### src/rtl/e203_exu_wbck_arb_pkg.sv
// Shared constants and types for the EXU writeback arbiter.
// The width constants mirror E203_XLEN / E203_RFIDX_WIDTH of the core-wide defines.
package e203_exu_wbck_arb_pkg;

    localparam int E203_XLEN        = 32;
    localparam int E203_RFIDX_WIDTH = 5;

    typedef enum logic [1:0] {
        WBCK_GNT_NONE  = 2'd0,
        WBCK_GNT_ALU   = 2'd1,
        WBCK_GNT_LONGP = 2'd2
    } wbck_gnt_e;

endpackage

### src/rtl/e203_exu_wbck_lfifo.sv
// Small synchronous FIFO buffering long-pipe writeback entries {rdidx, wdat}.
// Only pointers and occupancy are reset; the storage array is left uninitialised.
module e203_exu_wbck_lfifo #(
    parameter int DW    = 37,
    parameter int DEPTH = 2,
    parameter int CNT_W = $clog2(DEPTH) + 1
) (
    input  logic             clk,
    input  logic             rst_n,
    input  logic             push,
    input  logic             pop,
    input  logic [DW-1:0]    wdat,
    output logic [DW-1:0]    rdat,
    output logic             full,
    output logic             empty,
    output logic [CNT_W-1:0] count
);

    localparam int PTR_W = $clog2(DEPTH);

    logic [DW-1:0]    mem_r [DEPTH];
    logic [PTR_W-1:0] wr_ptr_r;
    logic [PTR_W-1:0] rd_ptr_r;
    logic [CNT_W-1:0] count_r;

    // Storage write; no reset so the array maps onto plain registers or RAM.
    always_ff @(posedge clk) begin
        if (push) begin
            mem_r[wr_ptr_r] <= wdat;
        end
    end

    // Write pointer; DEPTH is a power of two so wrap is natural overflow.
    always_ff @(posedge clk or negedge rst_n) begin
        if (!rst_n) begin
            wr_ptr_r <= PTR_W'(0);
        end else if (push) begin
            wr_ptr_r <= wr_ptr_r + PTR_W'(1);
        end else begin
            wr_ptr_r <= wr_ptr_r;
        end
    end

    // Read pointer.
    always_ff @(posedge clk or negedge rst_n) begin
        if (!rst_n) begin
            rd_ptr_r <= PTR_W'(0);
        end else if (pop) begin
            rd_ptr_r <= rd_ptr_r + PTR_W'(1);
        end else begin
            rd_ptr_r <= rd_ptr_r;
        end
    end

    // Occupancy; simultaneous push and pop leaves it unchanged, even when full.
    always_ff @(posedge clk or negedge rst_n) begin
        if (!rst_n) begin
            count_r <= CNT_W'(0);
        end else begin
            case ({push, pop})
                2'b10:   count_r <= count_r + CNT_W'(1);
                2'b01:   count_r <= count_r - CNT_W'(1);
                default: count_r <= count_r;
            endcase
        end
    end

    assign rdat  = mem_r[rd_ptr_r];
    assign full  = (count_r == CNT_W'(DEPTH));
    assign empty = (count_r == CNT_W'(0));
    assign count = count_r;

endmodule

### src/rtl/e203_exu_wbck_arb.sv
// Writeback arbiter merging single-cycle ALU results and buffered long-pipe
// results onto the single integer regfile write port, with starvation bounding.
module e203_exu_wbck_arb
    import e203_exu_wbck_arb_pkg::*;
#(
    parameter int XLEN        = E203_XLEN,
    parameter int RFIDX_W     = E203_RFIDX_WIDTH,
    parameter int LFIFO_DEPTH = 2,
    parameter int STARVE_MAX  = 4
) (
    input  logic                           clk,
    input  logic                           rst_n,
    input  logic                           alu_wbck_i_valid,
    output logic                           alu_wbck_i_ready,
    input  logic [XLEN-1:0]                alu_wbck_i_wdat,
    input  logic [RFIDX_W-1:0]             alu_wbck_i_rdidx,
    input  logic                           longp_wbck_i_valid,
    output logic                           longp_wbck_i_ready,
    input  logic [XLEN-1:0]                longp_wbck_i_wdat,
    input  logic [RFIDX_W-1:0]             longp_wbck_i_rdidx,
    output logic                           rf_wbck_o_ena,
    output logic [XLEN-1:0]                rf_wbck_o_wdat,
    output logic [RFIDX_W-1:0]             rf_wbck_o_rdidx,
    output logic [$clog2(LFIFO_DEPTH):0]   lfifo_cnt,
    output logic                           wbck_busy
);

    localparam int CNT_W    = $clog2(LFIFO_DEPTH) + 1;
    localparam int STARVE_W = $clog2(STARVE_MAX + 1);
    localparam int ENT_W    = RFIDX_W + XLEN;
    localparam logic [STARVE_W-1:0] STARVE_TOP = STARVE_W'(STARVE_MAX);

    logic                fifo_push_s;
    logic                fifo_pop_s;
    logic                fifo_full_s;
    logic                fifo_empty_s;
    logic [ENT_W-1:0]    fifo_head_s;
    logic [CNT_W-1:0]    fifo_cnt_s;
    logic [STARVE_W-1:0] starve_cnt_r;
    wbck_gnt_e           gnt_s;
    logic [XLEN-1:0]     win_wdat_s;
    logic [RFIDX_W-1:0]  win_rdidx_s;

    e203_exu_wbck_lfifo #(
        .DW    (ENT_W),
        .DEPTH (LFIFO_DEPTH),
        .CNT_W (CNT_W)
    ) u_lfifo (
        .clk   (clk),
        .rst_n (rst_n),
        .push  (fifo_push_s),
        .pop   (fifo_pop_s),
        .wdat  ({longp_wbck_i_rdidx, longp_wbck_i_wdat}),
        .rdat  (fifo_head_s),
        .full  (fifo_full_s),
        .empty (fifo_empty_s),
        .count (fifo_cnt_s)
    );

    // Grant: the FIFO head is forced when starved or full, otherwise it only fills idle ALU slots.
    always_comb begin
        gnt_s = WBCK_GNT_NONE;
        if (!fifo_empty_s &&
            ((starve_cnt_r == STARVE_TOP) || fifo_full_s || !alu_wbck_i_valid)) begin
            gnt_s = WBCK_GNT_LONGP;
        end else if (alu_wbck_i_valid) begin
            gnt_s = WBCK_GNT_ALU;
        end else begin
            gnt_s = WBCK_GNT_NONE;
        end
    end

    // Winner data mux; with no winner the ALU bus is passed through so nothing is X when valid.
    always_comb begin
        win_wdat_s  = alu_wbck_i_wdat;
        win_rdidx_s = alu_wbck_i_rdidx;
        case (gnt_s)
            WBCK_GNT_LONGP: begin
                win_rdidx_s = fifo_head_s[ENT_W-1:XLEN];
                win_wdat_s  = fifo_head_s[XLEN-1:0];
            end
            WBCK_GNT_ALU: begin
                win_rdidx_s = alu_wbck_i_rdidx;
                win_wdat_s  = alu_wbck_i_wdat;
            end
            default: begin
                win_rdidx_s = alu_wbck_i_rdidx;
                win_wdat_s  = alu_wbck_i_wdat;
            end
        endcase
    end

    assign fifo_pop_s         = (gnt_s == WBCK_GNT_LONGP);
    assign longp_wbck_i_ready = !fifo_full_s || fifo_pop_s;
    assign fifo_push_s        = longp_wbck_i_valid && longp_wbck_i_ready;
    assign alu_wbck_i_ready   = !fifo_pop_s;

    // x0 writes complete their handshake but never reach the regfile.
    assign rf_wbck_o_ena   = (gnt_s != WBCK_GNT_NONE) && (win_rdidx_s != {RFIDX_W{1'b0}});
    assign rf_wbck_o_wdat  = win_wdat_s;
    assign rf_wbck_o_rdidx = win_rdidx_s;
    assign lfifo_cnt       = fifo_cnt_s;
    assign wbck_busy       = !fifo_empty_s || alu_wbck_i_valid;

    // Consecutive ALU wins against a waiting head entry, saturating at STARVE_MAX.
    always_ff @(posedge clk or negedge rst_n) begin
        if (!rst_n) begin
            starve_cnt_r <= STARVE_W'(0);
        end else if (fifo_empty_s || fifo_pop_s) begin
            starve_cnt_r <= STARVE_W'(0);
        end else if ((gnt_s == WBCK_GNT_ALU) && (starve_cnt_r != STARVE_TOP)) begin
            starve_cnt_r <= starve_cnt_r + STARVE_W'(1);
        end else begin
            starve_cnt_r <= starve_cnt_r;
        end
    end

endmodule

### config.mk
export PLATFORM = ihp-sg13g2
export DESIGN_NAME = e203_exu_wbck_arb
export DESIGN_NICKNAME = d
export VERILOG_FILES = /design/src/rtl/e203_exu_wbck_arb_pkg.sv /design/src/rtl/e203_exu_wbck_lfifo.sv /design/src/rtl/e203_exu_wbck_arb.sv
export SDC_FILE = /design/constraint.sdc
export NUM_CORES = 1
export LEC_CHECK = 0
export BUFFER_PORTS_ARGS = -buffer_cell sg13g2_buf_2
export CORE_AREA = 18 18 140 143
export CTS_CLUSTER_SIZE = 5
export DETAILED_ROUTE_END_ITERATION = 12
export DIE_AREA = 0 0 158 161
export MAX_ROUTING_LAYER = Metal4
export PLACE_DENSITY = 0.79
export SLEW_MARGIN = 20
export SYNTH_ARGS = -nofsm -noshare
export SYNTH_HDL_FRONTEND = slang
export SYNTH_HIERARCHICAL = 1
export SYNTH_SLANG_ARGS = --single-unit
### constraint.sdc
create_clock -name clk -period 2.95 [get_ports clk]
set_input_delay 0.1475 -clock clk [delete_from_list [all_inputs] [get_ports clk]]
set_output_delay 0.1475 -clock clk [all_outputs]
set_load 0.01 [all_outputs]
== After elaboration in Yosys (flattened, before gate mapping) ==
Memory sizes are Yosys's and may differ from the RTL's.
Index checks and enable logic that the tools add are counted.
Storage, ports and cells
  RAM bits: 74
  bits of input ports: 78
  register bits: 7
  memories kept: 1
  word-level logic and storage cells: 44
  output and inout bits: 43
Memory list
  u_lfifo.mem_r: words 2, bits a word 37, read ports 1, clocked after memory_dff 0, wr ports 1, line e203_exu_wbck_lfifo.sv:21  | logic [DW-1:0] mem_r [DEPTH];
Cells by class
  mux-type cells: 9
  $add $sub $neg: 5
  equal/unequal tests: 7
  reduce and logical (&&, ||, !) cells: 18
Operator list (count)
  $mux 32: 1
  $eq 2x2->1 const B: 3
  $mux 3: 2
  $reduce_bool 2->1: 3
  $logic_or 1x1->1: 5
  $mux 5: 1
  $reduce_bool 5->1: 1
  $eq 2x1->1 const B: 2
  $logic_and 1x1->1: 4
  $logic_not 1->1: 4
  $pmux 2 s2: 1
  $add 3x1->3 const B: 1
  $eq 3x3->1 const B: 1
  $mux 1: 3
  $ne 3x3->1 const B: 1
  $add 1x1->1 const B: 2
  $add 2x1->2 const B: 1
  $logic_not 2->1: 1
  $mux 2: 1
  $sub 2x1->2 const B: 1

== Logic depth before layout (Yosys ltp) ==
Gate-level depths: netlist of run 1.
  word-level depth: 10
  mapped depth: 9
  depth with buffers taken out: 7

== Hierarchy ==
The synthesis of run 1 kept the hierarchy.
By module, submodules not included
  e203_exu_wbck_lfifo: instances 1, sequential area each 3821.1 um2, cells each 214, area each 6299.6 um2
  e203_exu_wbck_arb: instances 1, sequential area each 147.0 um2, cells each 71, area each 1268.2 um2

== Worst setup path after synthesis of run 1 ==
OpenSTA, ideal clock, no wires.
  path type: register to register
  start point: register u_lfifo.count_r[0], in the netlist u_lfifo/count[0]
  end point: memory u_lfifo.mem_r[0][0]
  setup slack: 1.770 ns
  cell stages (with the launch flop): 8
  library setup time: 0.122 ns
  required time: 2.828 ns
  data arrival time: 1.058 ns
  buffers on the path: 2
  cells stage by stage: dfrbpq_1 -> nor2_1 -> nand2_1 -> and2_1 -> nor2b_2 -> buf_8 -> buf_16 -> mux2_1
RTL lines
  from (decl): line e203_exu_wbck_lfifo.sv:24  | logic [CNT_W-1:0] count_r;
  from (signal assigned): line e203_exu_wbck_lfifo.sv:61  | 2'b10: count_r <= count_r + CNT_W'(1);
  from (signal assigned): line e203_exu_wbck_lfifo.sv:62  | 2'b01: count_r <= count_r - CNT_W'(1);
  from (signal assigned): line e203_exu_wbck_lfifo.sv:63  | default: count_r <= count_r;
  $logic_not 2->1: line e203_exu_wbck_lfifo.sv:70  | assign empty = (count_r == CNT_W'(0));
  net fifo_empty_s: line e203_exu_wbck_arb.sv:36  | logic fifo_empty_s;
  $logic_not 1->1: line e203_exu_wbck_arb.sv:63  | if (!fifo_empty_s &&
  $logic_and 1x1->1: line e203_exu_wbck_arb.sv:63
  $mux 2: line e203_exu_wbck_arb.sv:63
  $eq 2x2->1: line e203_exu_wbck_arb.sv:93  | assign fifo_pop_s = (gnt_s == WBCK_GNT_LONGP);
  $logic_or 1x1->1: line e203_exu_wbck_arb.sv:94  | assign longp_wbck_i_ready = !fifo_full_s || fifo_pop_s;
  net longp_wbck_i_ready: line e203_exu_wbck_arb.sv:18  | output logic longp_wbck_i_ready,
  $logic_and 1x1->1: line e203_exu_wbck_arb.sv:95  | assign fifo_push_s = longp_wbck_i_valid && longp_wbck_i_ready;
  net fifo_push_s: line e203_exu_wbck_arb.sv:33  | logic fifo_push_s;
  $mux 1: line e203_exu_wbck_lfifo.sv:28  | if (push) begin
  $mux 1 (not written as such): line e203_exu_wbck_lfifo.sv:29  | mem_r[wr_ptr_r] <= wdat;
  to (decl): line e203_exu_wbck_lfifo.sv:21
The timed path passes the listed nets, and every way through them passes these cells.

== Final worst setup path of run 1 ==
  start point: register u_lfifo.count_r[0], in the netlist u_lfifo/count[0]
  end point: output rf_wbck_o_wdat[14]
RTL lines
  $logic_not 2->1: line e203_exu_wbck_lfifo.sv:70
  net fifo_empty_s: line e203_exu_wbck_arb.sv:36
  $logic_not 1->1: line e203_exu_wbck_arb.sv:63
  $logic_and 1x1->1: line e203_exu_wbck_arb.sv:63
  $mux 2: line e203_exu_wbck_arb.sv:63
  $eq 2x2->1: line e203_exu_wbck_arb.sv:77  | case (gnt_s)
  $mux 32: line e203_exu_wbck_arb.sv:77
  to (decl): line e203_exu_wbck_arb.sv:22  | output logic [XLEN-1:0] rf_wbck_o_wdat,
The timed path passes the listed nets, and every way through them passes these cells.

==> flow_summary.rst, run 1 <==
.. list-table::
   :header-rows: 1

   * - Metric
     - Value
   * - Fin. max-slew vios
     - 0
   * - H-tree depth
     - 4
   * - Setup CP Type
     - reg2out
   * - Power Total
     - 5010 uW
   * - Count of instances resized after the clock tree is built
     - 0
   * - Ratio of cells with drive above 1 in the final layout
     - 27.9%
   * - Routed WL
     - 13500 um
   * - Worst min path class
     - in2reg
   * - Global-route congestion overflow total
     - 0
   * - CP cell instances
     - nor2_1 -> inv_2 -> a22oi_1 -> buf_2 -> buf_1 -> mux2_1 -> buf_2
   * - Total clock buffers created by CTS
     - 17
   * - Die area
     - 25400 sq um
   * - Cell Count, Final, Fillers Out
     - 537
   * - Gate count after technology mapping
     - 285
   * - Buffer levels on the longest clock path
     - 2
   * - Root Buffer Master
     - buf_4
   * - IO buf count
     - 120
   * - Pwr Density
     - 518 nW/um^2
   * - Sinks on the clock net
     - 81
   * - Worst slew pin tran
     - 0.441 ns
   * - Setup Viol. Count Final
     - 0
   * - Average footprint of a synthesized cell
     - 26.6 sq um
   * - Maximum number of pins on one net before global-route repair
     - 17
   * - Unique cell type count in the Yosys netlist
     - 26
   * - Clock tree skew after final layout
     - 0.00321 ns
   * - Synthesis-to-finish area growth
     - 27.8%
   * - Starting utilization of the core area
     - 51.5%
   * - Total number of yosys warnings
     - 4
   * - Total Routing Usage GR
     - 9.88%
   * - Detail-routed via count per cell
     - 5.10
   * - Timing-limited maximum frequency
     - 467 MHz
   * - Final layout net count
     - 602
   * - Number of antenna diodes
     - 0
   * - Row count
     - 32
   * - Clock latency at the later pin of the worst-skew pair
     - 0.33 ns
   * - Final Cycle Share
     - 72.5%
   * - Data arrival time at the worst-slack endpoint
     - 1.99 ns
   * - Violated checks
     - max-fanout violations
   * - Antenna violations before repair
     - 0
   * - Wire length of the first global-routing pass
     - 20400 um
   * - Sequential fraction of the synthesis area
     - 52.4%
   * - Fill cell total of the finished layout
     - 692
   * - Metal3 wire len
     - 6000 um
   * - Clk pin slew, worst setup/hold paths
     - 0.03 ns
   * - Required @ worst endpoint
     - 2.80 ns
   * - Core Region
     - 14700 sq um
   * - Iteration-0 DRC Markers
     - 93
   * - Vias in the first global route
     - 3145
   * - Most Frequent Cell on Critical Path
     - buf_2
   * - Cell total after placement
     - 483
   * - Status
     - finished, violations left
   * - Post-Place Cell Area
     - 8840 sq um
   * - Router iterations before antenna repair
     - 4
   * - Fin area
     - 9670 sq um
   * - Number of nets with antenna violations after routing
     - 0
   * - Horiz. Die Dim
     - 158 um
   * - Cell at the slowest stage of the critical path
     - a22oi_1
   * - Worst path setup slack after routing
     - 0.810 ns
   * - Total count of hold-check failures in the final report
     - 0
   * - DRC Markers
     - 0
   * - Post-detail-place hpwl
     - 10500 um
   * - Max-slew headroom
     - 82.4%
   * - Category of the worst setup path capture point
     - primary output
   * - Total of max-cap violations
     - 0
   * - Combined area of all synthesized cells
     - 7570 sq um
   * - Setup TNS
     - 0 ns
   * - Final period demand of the worst path
     - 2.14 ns
   * - Max-fanout violation count
     - 1
   * - Detailed-routed wire length on Metal4
     - 166 um
   * - Top-level port count
     - 121
   * - DRT Metal2 WL
     - 7360 um
   * - Clock tree from TritonCTS
     - built
   * - Via count
     - 2737
   * - Setup WS pre-CTS
     - 1.12 ns
   * - Delay of the slowest critical-path stage
     - 0.36 ns
   * - Final GP Congestion
     - 0.688
   * - Worst Setup Start Kind
     - flip-flop
   * - Maximum fanout along the worst path
     - 8
   * - Unrepaired setup endpoints after global routing
     - false
   * - Tap cells
     - 0
   * - Chip Height
     - 161 um
   * - Worst IR Drop VDD
     - 7.90 mV
   * - Post-CTS repair timing setup buffer count
     - 0
   * - Standby leakage power
     - 0.385 uW
   * - Wire per inst
     - 25.2 um
   * - Post-synthesis sequential element count
     - 81
==> kinds of logic after synthesis <==
| logic type | share of synthesized area, % |
|---|---|
| and+or+nand+nor | 2.97 |
| buffers and inverters | 6.98 |
| muxes | 35.7 |
| xor gates and xnor gates | 1.15 |
| DFF | 52.4 |
| other | 0.0959 |
| AOI/OAI and AO/OA | 0.718 |
==> layout make-up <==
cell class | count | area (sq um) | share of cell area [%]
inverters | 3 | 18.1 | 0.188
multi-input cells | 183 | 3060 | 31.7
clock inverters | 15 | 81.6 | 0.844
repair buffers | 164 | 1610 | 16.7
clock buffers | 17 | 392 | 4.05
tie cells | 74 | 537 | 5.55
flip-flops and latches | 81 | 3970 | 41.0
==> sequential cells by signal, summed over array words and instances, names as in the netlist <==
name,cells
u_lfifo/mem_r,74
u_lfifo/rd_ptr_r,1
u_lfifo/wr_ptr_r,1
starve_cnt_r,3
u_lfifo/count,2
==> power breakdown <==
group	switching (uW)	internal [uW]	total (uW)
logic	703	1150	1850
clock network	292	424	716
registers	202	2240	2440
==> metal layers <==
layer	track usage (%)	part of all wire [%]
Metal3	11.8	44
Metal2	17.2	54
Metal5	-	0
Metal4	0.122	1.2
==> cells in the mapped netlist <==
cell	number	area share, %
dfrbpq_1	81	52
o21ai_1	1	0.12
xnor2_1	4	0.77
inv_2	1	0.096
nor2b_2	2	0.34
buf_2	3	0.36
tiehi	1	0.096
a22oi_1	2	0.29
nand2b_1	3	0.36
nor2_1	5	0.48
and3_1	1	0.17
nand2_2	1	0.14
buf_8	7	2.2
a21oi_1	1	0.12
buf_16	7	4.2
xor2_1	2	0.38
mux2_1	141	34
or3_1	1	0.17
nand2_1	2	0.19
nor3_1	2	0.24
nor4_1	2	0.29
mux2_2	7	1.8
and2_1	1	0.12
inv_1	2	0.14
nor2b_1	4	0.48
a221oi_1	1	0.19
==> stage by stage <==
step	hold WS, ns	utilization, %
5_1_grt	0.00190	65.8
3_5_place_dp	0.299	60.2
2_1_floorplan	0.245	-
6_report	0.0162	65.8
3_3_place_gp	0.297	60.2
4_1_cts	0.000589	63.7
==> repair_timing <==
item,CTS,global route
hold buffers,3,19
setup endpoints to repair,0,0
endpoints found under the hold margin,3,32
==> final timing paths <==
kind | start | to | slack [ns] | cells past startpoint
max in group asynchronous | rst_n | starve_cnt_r[1] | 2.87 | 1
setup reg to reg | u_lfifo/count[0] | u_lfifo/mem_r[0][17] | 1.14 | 8
setup / recovery | u_lfifo/count[0] | rf_wbck_o_wdat[14] | 0.81 | 7
hold / removal | longp_wbck_i_wdat[23] | u_lfifo/mem_r[0][23] | 0.02 | 2
min in group asynchronous | rst_n | u_lfifo/count[1] | 0.06 | 1
hold reg to reg | u_lfifo/wr_ptr_r | u_lfifo/wr_ptr_r | 0.31 | 1
==> placed cells by master (no fill, tap or decap), types with 3 or more instances in the layout <==
| master | synthesis | layout |
|---|---|---|
| xnor2_1 | 4 | 4 |
| nor2b_1 | 4 | 4 |
| buf_2 | 3 | 122 |
| inv_1 | 2 | 17 |
| nand2b_1 | 3 | 3 |
| dfrbpq_1 | 81 | 81 |
| buf_8 | 7 | 16 |
| tiehi | 1 | 74 |
| dlygate4sd3_1 | 0 | 22 |
| nor2_1 | 5 | 5 |
| mux2_1 | 141 | 141 |
| mux2_2 | 7 | 7 |
| buf_1 | 0 | 20 |
==> worst max-delay path, delay by kind of cell, from the launching register on <==
kind	cells	cell delay (ns)
multiplexers	1	0.22
flip-flops	1	0.22
buffers and inverters	4	0.67
AO/OA/AOI/OAI	1	0.36
AND/OR/NAND/NOR	1	0.20
Note: power is estimated with default switching activity, not from simulation.
==> run 2, diff against run 1 <==
--- a/config.mk
+++ b/config.mk
@@ -6,12 +6,12 @@
 export NUM_CORES = 1
 export LEC_CHECK = 0
 export BUFFER_PORTS_ARGS = -buffer_cell sg13g2_buf_2
-export CORE_AREA = 18 18 140 143
+export CORE_AREA = 18 18 145 148
 export CTS_CLUSTER_SIZE = 5
 export DETAILED_ROUTE_END_ITERATION = 12
-export DIE_AREA = 0 0 158 161
+export DIE_AREA = 0 0 163 166
 export MAX_ROUTING_LAYER = Metal4
-export PLACE_DENSITY = 0.79
+export PLACE_DENSITY = 0.76
 export SLEW_MARGIN = 20
 export SYNTH_ARGS = -nofsm -noshare
 export SYNTH_HDL_FRONTEND = slang
==> constraint.sdc (replaced) <==
create_clock -name clk -period 1.86 [get_ports clk]
set_input_delay 0.093 -clock clk [delete_from_list [all_inputs] [get_ports clk]]
set_output_delay 0.093 -clock clk [all_outputs]
set_load 0.01 [all_outputs]
==> flow_summary.rst, run 2 (synthesis gave the netlist of run 1 again) <==
.. list-table::
   :header-rows: 1

   * - Metric
     - Value
   * - Setup CP Type
     - reg2out
   * - Fin area
     - 10000 sq um
   * - Fill cell total of the finished layout
     - 783
   * - Total Routing Usage GR
     - 10.1%
   * - Buffer levels on the longest clock path
     - 2
   * - Clock latency at the later pin of the worst-skew pair
     - 0.34 ns
   * - Worst hold margin
     - 0.0557 ns
   * - Clk pin slew, worst setup/hold paths
     - 0.03 ns
   * - Internal Power
     - 6120 uW
   * - Power share of the clock group
     - 14.1%
   * - CP cell instances
     - nor2_1 -> nor2_1 -> a22oi_1 -> buf_2 -> buf_2 -> mux2_1 -> buf_2
   * - Pwr Density
     - 806 nW/um^2
   * - IO buf count
     - 120
   * - Clock tree from TritonCTS
     - built
   * - Wire per inst
     - 25.4 um
   * - Hold-critical path depth
     - 3
   * - Detailed-routed wire length on Metal4
     - 42 um
   * - Violated checks
     - max-fanout violations
   * - Setup TNS
     - 0 ns
   * - Highest routed metal layer
     - Metal4
   * - Final layout net count
     - 623
   * - Most common cell after layout, fill and taps aside
     - mux2_1
   * - Horiz. Die Dim
     - 163 um
   * - Cell total after placement
     - 487
   * - Iteration-0 DRC Markers
     - 108
   * - Fraction of power spent switching nets
     - 24.1%
   * - Root Buffer Master
     - buf_4
   * - Post-Place Cell Area
     - 8910 sq um
   * - Worst Reg-to-Reg Cells
     - 7
   * - Data arrival time at the worst-slack endpoint
     - 1.57 ns
   * - DRC Markers
     - 0
   * - Wire length of the first global-routing pass
     - 22300 um
   * - R2R setup slack
     - 0.36 ns
   * - Number of antenna diodes
     - 0
   * - Setup WS pre-CTS
     - 0.357 ns
   * - Worst path setup slack after routing
     - 0.199 ns
   * - Global-route congestion overflow total
     - 0
   * - Timing-limited maximum frequency
     - 602 MHz
   * - Post-detail-place hpwl
     - 11000 um
   * - Cell family with the largest share of critical-path delay
     - buffers and inverters
   * - Tap cells
     - 0
   * - Worst setup endpoint
     - rf_wbck_o_wdat[20]
   * - Synthesis-to-finish area growth
     - 32.3%
   * - Detail-routed via count per cell
     - 5.01
   * - Top-level port count
     - 121
   * - Crit path from
     - u_lfifo/count[0]
   * - H-tree depth
     - 4
   * - Delay of the slowest critical-path stage
     - 0.23 ns
   * - Combinational power share
     - 37.9%
   * - Most Frequent Cell on Critical Path
     - buf_2
   * - Cell at the slowest stage of the critical path
     - dfrbpq_1
   * - Category of the worst setup path capture point
     - primary output
   * - DRT Metal2 WL
     - 7770 um
   * - Required @ worst endpoint
     - 1.77 ns
   * - Highest-count cells in the layout ignoring fill and taps
     - mux2_1, buf_2, dfrbpq_1, tiehi, dlygate4sd3_1
   * - Worst min path class
     - in2reg
   * - Core Region
     - 16300 sq um
   * - Final Cycle Share
     - 89.3%
   * - Setup Viol. Count Final
     - 0
   * - Sequential cell area
     - 3970 sq um
   * - Max-fanout violation count
     - 1
   * - CP Buf/Inv Count
     - 3
   * - Router iterations before antenna repair
     - 4
   * - Final period demand of the worst path
     - 1.66 ns
   * - Total of max-cap violations
     - 0
   * - Total clock buffers created by CTS
     - 17
   * - Vias in the first global route
     - 3236
   * - Reg2reg start
     - u_lfifo/count[0]
   * - Standby leakage power
     - 0.476 uW
   * - Maximum fanout along the worst path
     - 8
   * - Worst Setup Start Kind
     - flip-flop
   * - Cell Count, Final, Fillers Out
     - 558
   * - Sinks on the clock net
     - 81
   * - Number of nets with antenna violations after routing
     - 0
   * - Capture point of the worst reg-to-reg path
     - u_lfifo/mem_r[0][24]
   * - Starting utilization of the core area
     - 46.5%
   * - Antenna violations before repair
     - 0
   * - Chip Height
     - 166 um
   * - Status
     - finished, violations left
   * - Die area
     - 27100 sq um
   * - Total count of hold-check failures in the final report
     - 0
   * - Maximum number of pins on one net before global-route repair
     - 17
   * - Ratio of cells with drive above 1 in the final layout
     - 28.1%
   * - Clock tree skew after final layout
     - 0.00465 ns
   * - Count of instances resized after the clock tree is built
     - 0
   * - Reg with most FFs
     - u_lfifo/mem_r
   * - Switching component of the power
     - 1950 uW
   * - Routed WL
     - 14200 um
   * - Unrepaired setup endpoints after global routing
     - false
   * - Sequential share of power
     - 48.0%
   * - Flip-flop count of the largest register, all copies and words added
     - 74
   * - Final GP Congestion
     - 0.669
   * - Max-slew headroom
     - 90.1%
   * - CP Depth
     - 7
   * - Fin. max-slew vios
     - 0
   * - Via count
     - 2793
   * - Row count
     - 34
   * - Worst slew pin tran
     - 0.249 ns
   * - Area of the multi-input gates
     - 3060 sq um
   * - Worst IR Drop VDD
     - 7.93 mV
   * - Metal3 wire len
     - 6350 um
-- run 2: worst min path at each step --
stage	from	end	slack, ns
2_1_floorplan	rst_n	starve_cnt_r[0]	0.19
3_3_place_gp	longp_wbck_i_wdat[14]	u_lfifo/mem_r[0][14]	0.29
3_5_place_dp	longp_wbck_i_wdat[6]	u_lfifo/mem_r[0][6]	0.29
4_1_cts	longp_wbck_i_valid	u_lfifo/wr_ptr_r	0.04
5_1_grt	longp_wbck_i_valid	u_lfifo/wr_ptr_r	0.05
6_report	longp_wbck_i_valid	u_lfifo/wr_ptr_r	0.06
-- run 2: through the flow --
| stage | total power [uW] | utilization [%] |
|---|---|---|
| finish | 8070 | 61.5 |
| detailed placement | 6910 | 54.7 |
| CTS | 8130 | 61.4 |
| floorplan | 6300 | - |
| global route | 8520 | 61.5 |
| global placement | 6830 | 54.7 |
-- run 2: timing repair --
action                                  in CTS  in global routing
hold endpoints to repair                    81                  0
endpoints found under the setup margin       0                  9
hold buffers                                38                  0
setup buffers                                0                  1
-- run 2: final cells by class --
cell class	count	share of cell area [%]
clock buffers	17	3.91
clock inverters	15	0.816
inverters	3	0.181
multi-input cells	183	30.6
flip-flops and latches	81	39.6
tie cells	74	5.36
repair buffers	185	19.5
-- run 2: layer usage --
metal	track usage, %	vias to the layer above
Metal2	17.7	1227
Metal1	-	1558
Metal4	0	0
Metal5	-	-
Metal3	12.1	8
-- run 2: power groups by stage --
stage          combinational (uW)  sequential, uW  clock (uW)
6_report                     3050            3880        1140
3_3_place_gp                 2960            3870           0
2_1_floorplan                2520            3780           0
3_5_place_dp                 3000            3910           0
5_1_grt                      3320            3960        1250
4_1_cts                      3080            3880        1170
-- run 2: worst min-delay path: cells and delay by family --
kind	cells	cell delay [ns]
xor gates and xnor gates	1	0.08
buffers and inverters	1	0.06
and+or+nand+nor	1	0.12
==> run 3, diff against run 2 <==
--- a/config.mk
+++ b/config.mk
@@ -7,6 +7,8 @@
 export LEC_CHECK = 0
 export BUFFER_PORTS_ARGS = -buffer_cell sg13g2_buf_2
 export CORE_AREA = 18 18 145 148
+export CTS_BUF_LIST = sg13g2_buf_4 sg13g2_buf_8 sg13g2_buf_16
+export CTS_CLUSTER_DIAMETER = 40
 export CTS_CLUSTER_SIZE = 5
 export DETAILED_ROUTE_END_ITERATION = 12
 export DIE_AREA = 0 0 163 166
==> flow_summary.rst, run 3 (synthesis gave the netlist of run 1 again) <==
.. list-table::
   :header-rows: 1

   * - Metric
     - Value
   * - Standby leakage power
     - 0.464 uW
   * - DRC Markers
     - 0
   * - Routed WL
     - 14200 um
   * - Final Cycle Share
     - 91.3%
   * - Violated checks
     - max-fanout violations
   * - Clock latency at the later pin of the worst-skew pair
     - 0.46 ns
   * - H-tree depth
     - 4
   * - Crit path from
     - u_lfifo/count[0]
   * - Worst slew pin tran
     - 0.328 ns
   * - Worst min path class
     - in2reg
   * - Capture point of the worst reg-to-reg path
     - u_lfifo/mem_r[0][24]
   * - Setup CP Type
     - reg2out
   * - Max-fanout violation count
     - 1
   * - Cell Count, Final, Fillers Out
     - 562
   * - Final GP Congestion
     - 0.669
   * - Total count of hold-check failures in the final report
     - 0
   * - Clock tree skew after final layout
     - 0.00507 ns
   * - Router iterations before antenna repair
     - 4
   * - Reg with most FFs
     - u_lfifo/mem_r
   * - IO buf count
     - 120
   * - Wire length of the first global-routing pass
     - 22400 um
   * - Hold Crit Start
     - longp_wbck_i_wdat[21]
   * - Root Buffer Master
     - buf_4
   * - Flip-flop count of the largest register, all copies and words added
     - 74
   * - Tap cells
     - 0
   * - Setup TNS
     - 0 ns
   * - Sinks on the clock net
     - 81
   * - Top-level port count
     - 121
   * - Routing usage on Metal4
     - 0%
   * - Ratio of cells with drive above 1 in the final layout
     - 29.0%
   * - Horiz. Die Dim
     - 163 um
   * - Number of nets with antenna violations after routing
     - 0
   * - Synthesis-to-finish area growth
     - 37.8%
   * - GRT busiest layer
     - Metal2
   * - Worst Setup Start Kind
     - flip-flop
   * - Cell total after placement
     - 487
   * - Clock tree from TritonCTS
     - built
   * - Maximum fanout along the worst path
     - 8
   * - Fin. max-slew vios
     - 0
   * - Pwr Density
     - 851 nW/um^2
   * - Final period demand of the worst path
     - 1.70 ns
   * - Core Region
     - 16300 sq um
   * - Hold-critical path depth
     - 3
   * - Post-detail-place hpwl
     - 11000 um
   * - Unrepaired setup endpoints after global routing
     - false
   * - Chip Height
     - 166 um
   * - Data arrival time at the worst-slack endpoint
     - 1.61 ns
   * - Highest-count cells in the layout ignoring fill and taps
     - mux2_1, buf_2, dfrbpq_1, tiehi, dlygate4sd3_1
   * - Antenna violations before repair
     - 0
   * - Row count
     - 34
   * - Starting utilization of the core area
     - 46.5%
   * - Fin util
     - 64.0%
   * - Max-slew headroom
     - 86.9%
   * - Status
     - finished, violations left
   * - Total clock buffers created by CTS
     - 17
   * - Most common cell after layout, fill and taps aside
     - mux2_1
   * - Buffer levels on the longest clock path
     - 2
   * - Global-route track usage on Metal3
     - 12.2%
   * - Required @ worst endpoint
     - 1.77 ns
   * - Setup Viol. Count Final
     - 0
   * - Number of antenna diodes
     - 0
   * - Maximum number of pins on one net before global-route repair
     - 17
   * - Reg2reg start
     - u_lfifo/count[0]
   * - Iteration-0 DRC Markers
     - 114
   * - Timing-limited maximum frequency
     - 589 MHz
   * - Worst setup endpoint
     - rf_wbck_o_wdat[20]
   * - Total of max-cap violations
     - 0
   * - Global-route congestion overflow total
     - 0
   * - Vias in the first global route
     - 3264
   * - Total Routing Usage GR
     - 10.1%
   * - Die area
     - 27100 sq um
   * - Worst Reg-to-Reg Cells
     - 7
   * - Clk pin slew, worst setup/hold paths
     - 0.04 ns
   * - Detail-routed via count per cell
     - 4.98
   * - Wire per inst
     - 25.3 um
   * - Category of the worst setup path capture point
     - primary output
   * - Worst IR Drop VDD
     - 9.21 mV
   * - Final layout net count
     - 627
   * - Grt Metal2 use
     - 17.5%
   * - R2R setup slack
     - 0.37 ns
   * - Via count
     - 2798
## run 3: changes by cell type in the layout (fill, tap and decap cells not counted), sizes merged
cell         change
dlygate4sd3      +2
buf              +2
## run 3: worst min path at each step
stage | to | slack (ns)
after CTS | u_lfifo/mem_r[0][14] | 0.18
after global routing | u_lfifo/mem_r[0][15] | 0.18
final | u_lfifo/mem_r[0][21] | 0.20
after global placement | u_lfifo/mem_r[0][14] | 0.29
after floorplan | starve_cnt_r[0] | 0.19
after detailed placement | u_lfifo/mem_r[0][6] | 0.29
## run 3: layout make-up
| type | count | area (sq um) |
|---|---|---|
| timing repair buffer | 189 | 2010 |
| clock inverter | 15 | 81.6 |
| multi-input combinational | 183 | 3070 |
| fill | 748 | 5860 |
| clock buffer | 17 | 740 |
| tie | 74 | 537 |
| sequential | 81 | 3970 |
| inverter | 3 | 18.1 |
## run 3: repair_timing
action,in CTS,in global routing
pin swaps,1,1
setup buffers,2,1
hold buffers,40,0
endpoints found under the hold margin,86,0
resized for setup,1,6
endpoints found under the setup margin,8,27
## run 3: metal layers
layer / vias to the layer above / wire length (um)
Metal2: 1233 / 7790
Metal1: 1559 / -
Metal3: 6 / 6430
Metal4: 0 / 17
Metal5: - / 0
## run 3: worst max-delay path, stage by stage (launching register included)
cell and delay [ns]:
dfrbpq_1 0.24, nor2_2 0.12, nor2_1 0.06, a22oi_1 0.14, buf_4 0.17, buf_2 0.15
mux2_1 0.19, buf_2 0.09
## run 3: stage by stage
stage / cell area, sq um / total power [uW] / hold WS (ns) / setup slack, ns
floorplan: 8100 / 6300 / 0.190 / 0.680
global placement: 8910 / 6830 / 0.290 / 0.419
detailed placement: 8910 / 6910 / 0.292 / 0.357
CTS: 10400 / 8930 / 0.182 / 0.0635
global route: 10400 / 9340 / 0.178 / 0.0156
finish: 10400 / 8880 / 0.198 / 0.161
## run 3: power by group
group	internal, uW	total [uW]	switching [uW]
registers	3550	3880	330
clock network	1340	1910	571
logic	1930	3090	1160
